$ cat src/rtl/idct_block_reorder.sv
// De-zigzags one block of 64 coefficients into a ping-pong 8x8 buffer and emits 8 packed rows.
// Latency: first row registered on the commit edge; backpressure holds the row and stalls input when both banks are full.
module idct_block_reorder #(
  parameter int COEF_W = 11,
  parameter int N      = 8
) (
  input  logic                     clk,
  input  logic                     rst_n,
  input  logic                     in_valid,
  output logic                     in_ready,
  input  logic signed [COEF_W-1:0] in_coef,
  input  logic                     in_last,
  output logic                     out_valid,
  input  logic                     out_ready,
  output logic [N*COEF_W-1:0]      out_row,
  output logic [2:0]               out_row_idx,
  output logic                     out_last
);

  localparam logic [5:0] ZZ [64] = '{
    6'd0,  6'd1,  6'd8,  6'd16, 6'd9,  6'd2,  6'd3,  6'd10,
    6'd17, 6'd24, 6'd32, 6'd25, 6'd18, 6'd11, 6'd4,  6'd5,
    6'd12, 6'd19, 6'd26, 6'd33, 6'd40, 6'd48, 6'd41, 6'd34,
    6'd27, 6'd20, 6'd13, 6'd6,  6'd7,  6'd14, 6'd21, 6'd28,
    6'd35, 6'd42, 6'd49, 6'd56, 6'd57, 6'd50, 6'd43, 6'd36,
    6'd29, 6'd22, 6'd15, 6'd23, 6'd30, 6'd37, 6'd44, 6'd51,
    6'd58, 6'd59, 6'd52, 6'd45, 6'd38, 6'd31, 6'd39, 6'd46,
    6'd53, 6'd60, 6'd61, 6'd54, 6'd47, 6'd55, 6'd62, 6'd63
  };

  logic [COEF_W-1:0]   r_mem [2][64];
  logic [63:0]         r_mask [2];
  logic [1:0]          r_full;
  logic                r_wbank;
  logic                r_rbank;
  logic [5:0]          r_cnt;
  logic [2:0]          r_rd_row;
  logic                r_in_ready;
  logic                r_out_valid;
  logic [N*COEF_W-1:0] r_out_row;
  logic [2:0]          r_out_idx;
  logic                r_out_last;

  logic                w_acc;
  logic                w_commit;
  logic                w_rel;
  logic                w_rb_nxt;
  logic                w_wb_nxt;
  logic [1:0]          w_full_nxt;
  logic                w_load;
  logic [5:0]          w_zz;
  logic                w_byp;
  logic                w_clr;
  logic [5:0]          w_cidx [N];
  logic [N*COEF_W-1:0] w_row;

  assign w_acc    = in_valid && r_in_ready;
  assign w_commit = w_acc && (in_last || (r_cnt == 6'd63));
  assign w_rel    = r_out_valid && out_ready && r_out_last;
  assign w_rb_nxt = r_rbank ^ w_rel;
  assign w_wb_nxt = r_wbank ^ w_commit;
  assign w_zz     = ZZ[r_cnt];

  always_comb begin
    w_full_nxt = r_full;
    if (w_commit) w_full_nxt[r_wbank] = 1'b1;
    if (w_rel)    w_full_nxt[r_rbank] = 1'b0;
  end

  // A row can be loaded from the bank that is committing this very cycle, so the
  // incoming coefficient and the first-write mask clear are bypassed into the row.
  assign w_load = w_full_nxt[w_rb_nxt] && (!r_out_valid || out_ready);
  assign w_byp  = w_acc && (r_wbank == w_rb_nxt);
  assign w_clr  = w_byp && (r_cnt == 6'd0);

  always_comb begin
    for (int c = 0; c < N; c++) begin
      w_cidx[c] = {r_rd_row, 3'(c)};
    end
  end

  always_comb begin
    w_row = '0;
    for (int c = 0; c < N; c++) begin
      if (w_byp && (w_zz == w_cidx[c])) begin
        w_row[(N-1-c)*COEF_W +: COEF_W] = in_coef;
      end else if (!w_clr && r_mask[w_rb_nxt][w_cidx[c]]) begin
        w_row[(N-1-c)*COEF_W +: COEF_W] = r_mem[w_rb_nxt][w_cidx[c]];
      end
    end
  end

  always_ff @(posedge clk) begin
    if (w_acc) r_mem[r_wbank][w_zz] <= in_coef;
  end

  always_ff @(posedge clk or negedge rst_n) begin
    if (!rst_n) begin
      r_mask[0]   <= '0;
      r_mask[1]   <= '0;
      r_full      <= 2'b00;
      r_wbank     <= 1'b0;
      r_rbank     <= 1'b0;
      r_cnt       <= 6'd0;
      r_rd_row    <= 3'd0;
      r_in_ready  <= 1'b1;
      r_out_valid <= 1'b0;
      r_out_row   <= '0;
      r_out_idx   <= 3'd0;
      r_out_last  <= 1'b0;
    end else begin
      // First write of a block replaces the mask, discarding the previous block's bits.
      if (w_acc) begin
        if (r_cnt == 6'd0) r_mask[r_wbank] <= 64'd1 << w_zz;
        else               r_mask[r_wbank][w_zz] <= 1'b1;
      end
      if (w_acc) r_cnt <= w_commit ? 6'd0 : r_cnt + 6'd1;
      r_full     <= w_full_nxt;
      r_wbank    <= w_wb_nxt;
      r_rbank    <= w_rb_nxt;
      r_in_ready <= ~w_full_nxt[w_wb_nxt];
      if (w_load) begin
        r_out_valid <= 1'b1;
        r_out_row   <= w_row;
        r_out_idx   <= r_rd_row;
        r_out_last  <= (r_rd_row == 3'd7);
        r_rd_row    <= r_rd_row + 3'd1;
      end else if (out_ready) begin
        r_out_valid <= 1'b0;
      end
    end
  end

  assign in_ready    = r_in_ready;
  assign out_valid   = r_out_valid;
  assign out_row     = r_out_row;
  assign out_row_idx = r_out_idx;
  assign out_last    = r_out_last;

endmodule

$ cat config.mk
export PLATFORM = asap7
export DESIGN_NAME = idct_block_reorder
export DESIGN_NICKNAME = d
export VERILOG_FILES = /design/src/rtl/idct_block_reorder.sv
export SDC_FILE = /design/constraint.sdc
export NUM_CORES = 2
export LEC_CHECK = 0
export BUFFER_PORTS_ARGS = -buffer_cell BUFx2_ASAP7_75t_R
export CORE_AREA = 1 1 51.7 39.3
export CORNER = TC
export CTS_CLUSTER_SIZE = 40
export DETAILED_ROUTE_END_ITERATION = 7
export DIE_AREA = 0 0 52.7 40.3
export MAX_ROUTING_LAYER = M5
export PLACE_DENSITY_LB_ADDON = 0.3
export SYNTH_ARGS = -nofsm -noshare
export SYNTH_HDL_FRONTEND = slang
export SYNTH_SLANG_ARGS = --single-unit
$ cat constraint.sdc
# times in ps, capacitances in fF
create_clock -name clk -period 840 [get_ports clk]
set_input_delay 84 -clock clk [delete_from_list [all_inputs] [get_ports clk]]
set_output_delay 84 -clock clk [all_outputs]
set_load 2 [all_outputs]
-- Yosys cells after proc, flatten, opt, wreduce, memory -nomap -nowiden
Memory sizes are Yosys's and may differ from the RTL's.
Cells that the tools add are included.
W data, S select, Z words.
- flip-flop bits (word level): 235
- RAM bits: 1408
- ROM bits: 384
- input port bits: 16
- output and inout bits: 94
- memories kept: 2
- memory list (memory ; words ; bits a word ; read ports ; clocked after memory_dff ; wr ports ; RTL line ; source):
    r_mem ; 2 ; 704 ; 1 ; 0 ; 1 ; 31 ; logic [COEF_W-1:0] r_mem [2][64];
    (name not given) ; 64 ; 6 ; 1 ; 0 ; 0 ; 62 ; assign w_zz = ZZ[r_cnt];
- add/subtract/negate cells: 2
- magnitude comparators: 30
- eq/ne operators: 11
- shift operators: 1
- multiplexer cells: 86
- bitwise gates (word level): 19
- reductions and logical operators: 34
- operator list (cell ; number):
    $mux W704 ; 1
    $bmux W11 S6 ; 8
    $mux W11 ; 33
    $mux W64 ; 5
    $bwmux W128 ; 1
    $demux W64 S1 ; 2
    $mux W128 ; 1
    $or A128 B128 Y128 ; 1
    $ge A7 B7 Y1 const B ; 10
    $not A6 Y7 ; 10
    $demux W11 S6 ; 1
    $shl A1 B6 Y64 const A ; 1
    $lt A6 B7 Y1 const B ; 9
    $eq A6 B6 Y1 ; 8
    $logic_and A1 B1 Y1 ; 28
    $bmux W1 S3 ; 8
    $mux W1 ; 18
    $mux W6 ; 3
    $lt A1 B2 Y1 const B ; 4
    $lt A7 B1 Y1 const B ; 1
    $add A6 B1 Y6 const B ; 1
    $demux W1 S6 ; 1
    $eq A6 B6 Y1 const B ; 1
    $ge A6 B1 Y1 const B ; 1
    18 further kinds ; 26

-- Longest topological paths before layout
- word-level depth: 12
- mapped depth: 13
- depth with buffers taken out: 9

-- Worst setup path before layout
OpenSTA, ideal clock, no wires.
- path type: reg2reg
- start point: register r_cnt[1]
- end point: register r_out_row[13] (netlist: out_row[13])
- setup time: 20.5 ps
- arrival time: 389.6 ps
- data required time: 819.5 ps
- slack: 429.9 ps
- cell stages (with the launch flop): 10
- path through: DFFASRHQNx1 -> BUFx4f -> AND2x2 -> AO221x1 -> AOI211x1 -> OR4x1 -> NAND2x2 -> BUFx3 -> AND4x1 -> AO221x2
- word-level cells in the longest chain between the ends: 9
- elaborated cells on any way between the ends: 21
- classes of those cells: eq/ne (2); mux (8); bitwise (2); reduce/logical (8); memory (1)
- RTL lines (what ; RTL line ; source):
    start: declaration ; 36 ; logic [5:0] r_cnt;
    start signal: assignment ; 117 ; if (w_acc) r_cnt <= w_commit ? 6'd0 : r_cnt + 6'd1;
    parallel branches: the longest is 9 deep, another holds $mem_v2 Z64 W6 ; -- ;
    end signal: assignment ; 124 ; r_out_row <= w_row;
    end: declaration ; 40 ; logic [N*COEF_W-1:0] r_out_row;
Several ways; the timed one is not identified. The select of a mux whose other input is x is not followed.
A chain may end at the register's enable or synchronous reset.

-- Worst setup path in the final report
- start point: register r_rbank
- end point: register r_out_row[21] (netlist: out_row[21])
- word-level cells in the longest chain between the ends: 10
- elaborated cells on any way between the ends: 30
- classes of those cells: order compare (2); eq/ne (1); mux (15); bitwise (4); reduce/logical (7); memory (1)
- RTL lines (what ; RTL line ; source):
    start: declaration ; 35 ; logic r_rbank;
    start signal: assignment ; 120 ; r_rbank <= w_rb_nxt;
    parallel branches: the longest is 10 deep, another holds $mem_v2 Z2 W704 ; -- ;
Several ways; the timed one is not identified. The select of a mux whose other input is x is not followed.

==> flow_summary.json <==
{
  "status": "complete, but fails checks",
  "violations": "slew limit",
  "p_per_area_nw_per_um2": 8150,
  "finalWirelength_mm": 27.6,
  "reg2reg_from": "r_rbank$_DFF_PN0_",
  "drcViolationCount": 0,
  "ys_async_sr_fraction_pct": 14.3,
  "final_antenna_net_count": 0,
  "num-nets-final": 8175,
  "ys_ff_latch": 1643,
  "synth_fa_ha_area_share_pct": 0,
  "vias_per_cell": 9.29,
  "cts_num_sinks": 1643,
  "ir_drop_v": 0.00520,
  "ys_seq_area_share_pct": 43.4,
  "wl_per_cell_um": 3.19,
  "synth-simple-area-share_pct": 20.8,
  "hold_end": "r_cnt[5]$_DFFE_PN0P_",
  "synth_comb_area_leader": "compound AO/OA/AOI/OAI gates",
  "grt_pass1_vias": 69600,
  "gp_congestion": 0.682,
  "clk_pin_slew_ps": 20,
  "r2r_cells": 11,
  "timing.final.crit_period_ps": 672,
  "chipHeight_um": 40.3,
  "die_w_um": 52.7,
  "row_count": 141,
  "synth_cell_types": 52,
  "vias": 80400,
  "drv_slew": 76,
  "synth_largest_area_cell": "DFFHQNx1",
  "maxCapViolations": 0,
  "worstMarginPinSlew_ps": 347,
  "synth-warning-count": 1,
  "syn_area_um2": 1150,
  "grt_first_pass_wirelength_mm": 40.7,
  "worst_ep_arrival_time_ps": 763,
  "r2r-end": "out_row[21]$_DFFE_PN0P_",
  "crit_fanout": 99,
  "synth_top_area_share_pct": 35.7,
  "synthCells": 8574,
  "hpwl_mm": 15.9,
  "grt_max_degree": 175,
  "yosys.area_share.xor_xnor_pct": 0.0697,
  "synth_compound_area_share_pct": 28.9,
  "start_util_pct": 59.6,
  "die_area_um2": 2120,
  "syn_avg_cell_area_um2": 0.134,
  "area_delta_synth_final_pct": 1.68,
  "rsz0062_at_grt": "no",
  "ys.flop_type": "DFFHQNx1",
  "hp-class": "input port to flop",
  "required_ps": 931,
  "tritoncts": "done",
  "drtIter0Drc": 2198,
  "clock_skew_ps": 13.1,
  "final-setup-viol-count": 0,
  "min_from": "in_last",
  "clk_latency_ps": 104,
  "drive_gt1_share_pct": 21.2,
  "cts_buffers": 81,
  "core_region_area_um2": 1930,
  "ys_top_cells_by_area": "DFFHQNx1 (36%), AO21x1 (11%), DFFASRHQNx1 (7.7%)",
  "max_slew_margin_pct": -8.43,
  "grt_usage_pct": 19.6,
  "portBuffers": 109,
  "critical_path_class": "flop to flop",
  "whs_path_depth": 3,
  "whs_ps": 18.1,
  "gr-total-overflow": 0,
  "worstSetupEndpointType": "flop",
  "clk_path_buf_depth": 3,
  "cts_resized": 0,
  "n_antenna_cell": 0,
  "finalHoldViolCount": 0,
  "fmax_mhz": 1490,
  "cts-root-buf": "BUFx16f",
  "leakage_nw": 1090,
  "r2r_slack_ps": 168,
  "start_kind": "flop",
  "dr.pass1.iters": 5,
  "io-pin-count": 110,
  "final.setup.tns_ps": 0,
  "htreeDepth": 3,
  "period_share_pct": 80.0
}
==> cell type report <==
class | count | area, um2
Tap cell | 425 | 12.4
Fill cell | 9164 | 759
Clock buffer | 122 | 43.0
Sequential cell | 1643 | 500
Tie cell | 235 | 10.3
Clock inverter | 29 | 3.73
Multi-Input combinational cell | 5827 | 572
Inverter | 161 | 7.12
Timing Repair Buffer | 210 | 21.4
==> stage by stage <==
step	setup WS, ps	area (um2)	instances	util, %	total power [mW]
3_5_place_dp	206	1120	8496	58.1	7.52
2_1_floorplan	430	1160	8808	-	7.03
4_1_cts	205	1170	8648	60.6	9.45
5_1_grt	159	1170	8652	60.7	9.75
3_3_place_gp	211	1120	8496	58.1	7.48
6_report	168	1170	8652	60.7	9.54
==> routing by layer <==
metal | vias to the layer above | GRT usage (%) | wire length, um
M7 | - | - | 0
M6 | 0 | - | 0
M5 | 0 | 2.19 | 636
M4 | 440 | 4.55 | 4370
M3 | 6838 | 29.3 | 12700
M2 | 44400 | 37.6 | 9860
M1 | 28700 | - | -
==> placed cells by master, fill, tap and decap left out, drive strengths merged, types with 39 or more instances in the layout <==
cell type,count
OR3,95
OA21,804
OAI22,171
NAND2,879
INV,186
TIEHI,235
AO21,1509
AO221,128
AND4,103
AND2,103
OA22,191
OAI21,94
DFFASRHQN,235
AND3,748
OR2,39
DFFHQN,1408
BUF,332
NOR2,698
OA211,97
==> Yosys cell counts, drive strengths merged (10+ instances only) <==
| library cell | instances |
|---|---|
| OA31 | 10 |
| AND2 | 103 |
| DFFASRHQN | 235 |
| AOI21 | 38 |
| OR4 | 16 |
| AO22 | 15 |
| AO211 | 21 |
| AOI211 | 15 |
| OA211 | 97 |
| AO21 | 1509 |
| DFFHQN | 1408 |
| NAND2 | 879 |
| BUF | 942 |
| NOR2 | 698 |
| OA21 | 804 |
| OAI21 | 94 |
| AO221 | 128 |
| OR3 | 95 |
| OR2 | 39 |
| OAI22 | 171 |
| INV | 161 |
| OA22 | 191 |
| AND4 | 103 |
| AOI22 | 14 |
| AND3 | 748 |
==> how the worst max path moves through the flow <==
| stage | from | endpoint | slack, ps | cells after the start |
|---|---|---|---|---|
| after floorplan | r_cnt[1]$_DFFE_PN0P_ | out_row[13]$_DFFE_PN0P_ | 430 | 9 |
| after global placement | out_ready | out_row[18]$_DFFE_PN0P_ | 211 | 11 |
| after detailed placement | out_ready | out_row[18]$_DFFE_PN0P_ | 206 | 11 |
| after CTS | r_cnt[1]$_DFFE_PN0P_ | out_row[36]$_DFFE_PN0P_ | 205 | 7 |
| after global routing | r_rbank$_DFF_PN0_ | out_row[21]$_DFFE_PN0P_ | 159 | 11 |
| final | r_rbank$_DFF_PN0_ | out_row[21]$_DFFE_PN0P_ | 168 | 11 |
==> where the power goes <==
group          internal [mW]  switching (mW)
clock network           1.16           0.832
logic                   1.81            2.21
registers               3.18           0.341
==> what timing repair did <==
item | in CTS | in global routing
hold buffers | 1 | 0
setup buffers | 0 | 0
hold endpoints to repair | 39 | 0
==> critical path: stages, from the launching register on <==
cell,delay (ps)
DFFASRHQNx1,112
BUFx3,57
OR3x2,55
NAND2x2,49
BUFx10,41
BUFx24,25
BUFx24,51
AOI211x1,44
OR5x1,51
OA21x2,22
OA211x2,37
OA22x2,26
==> logic make-up after synthesis <==
group / after synthesis
AOI/OAI and AO/OA: 3135
xor gates and xnor gates: 5
buffers and inverters: 1103
and+or+nand+nor: 2687
DFF: 1643
other: 1
==> registers in the layout, indices dropped and copies added, names as in the netlist, 2 cells and up <==
signal,cells
r_mem,1408
r_mask,128
out_row,88
r_cnt,6
out_row_idx,3
r_rd_row,3
r_full,2
No activity file was read; power rests on OpenSTA's default activity.
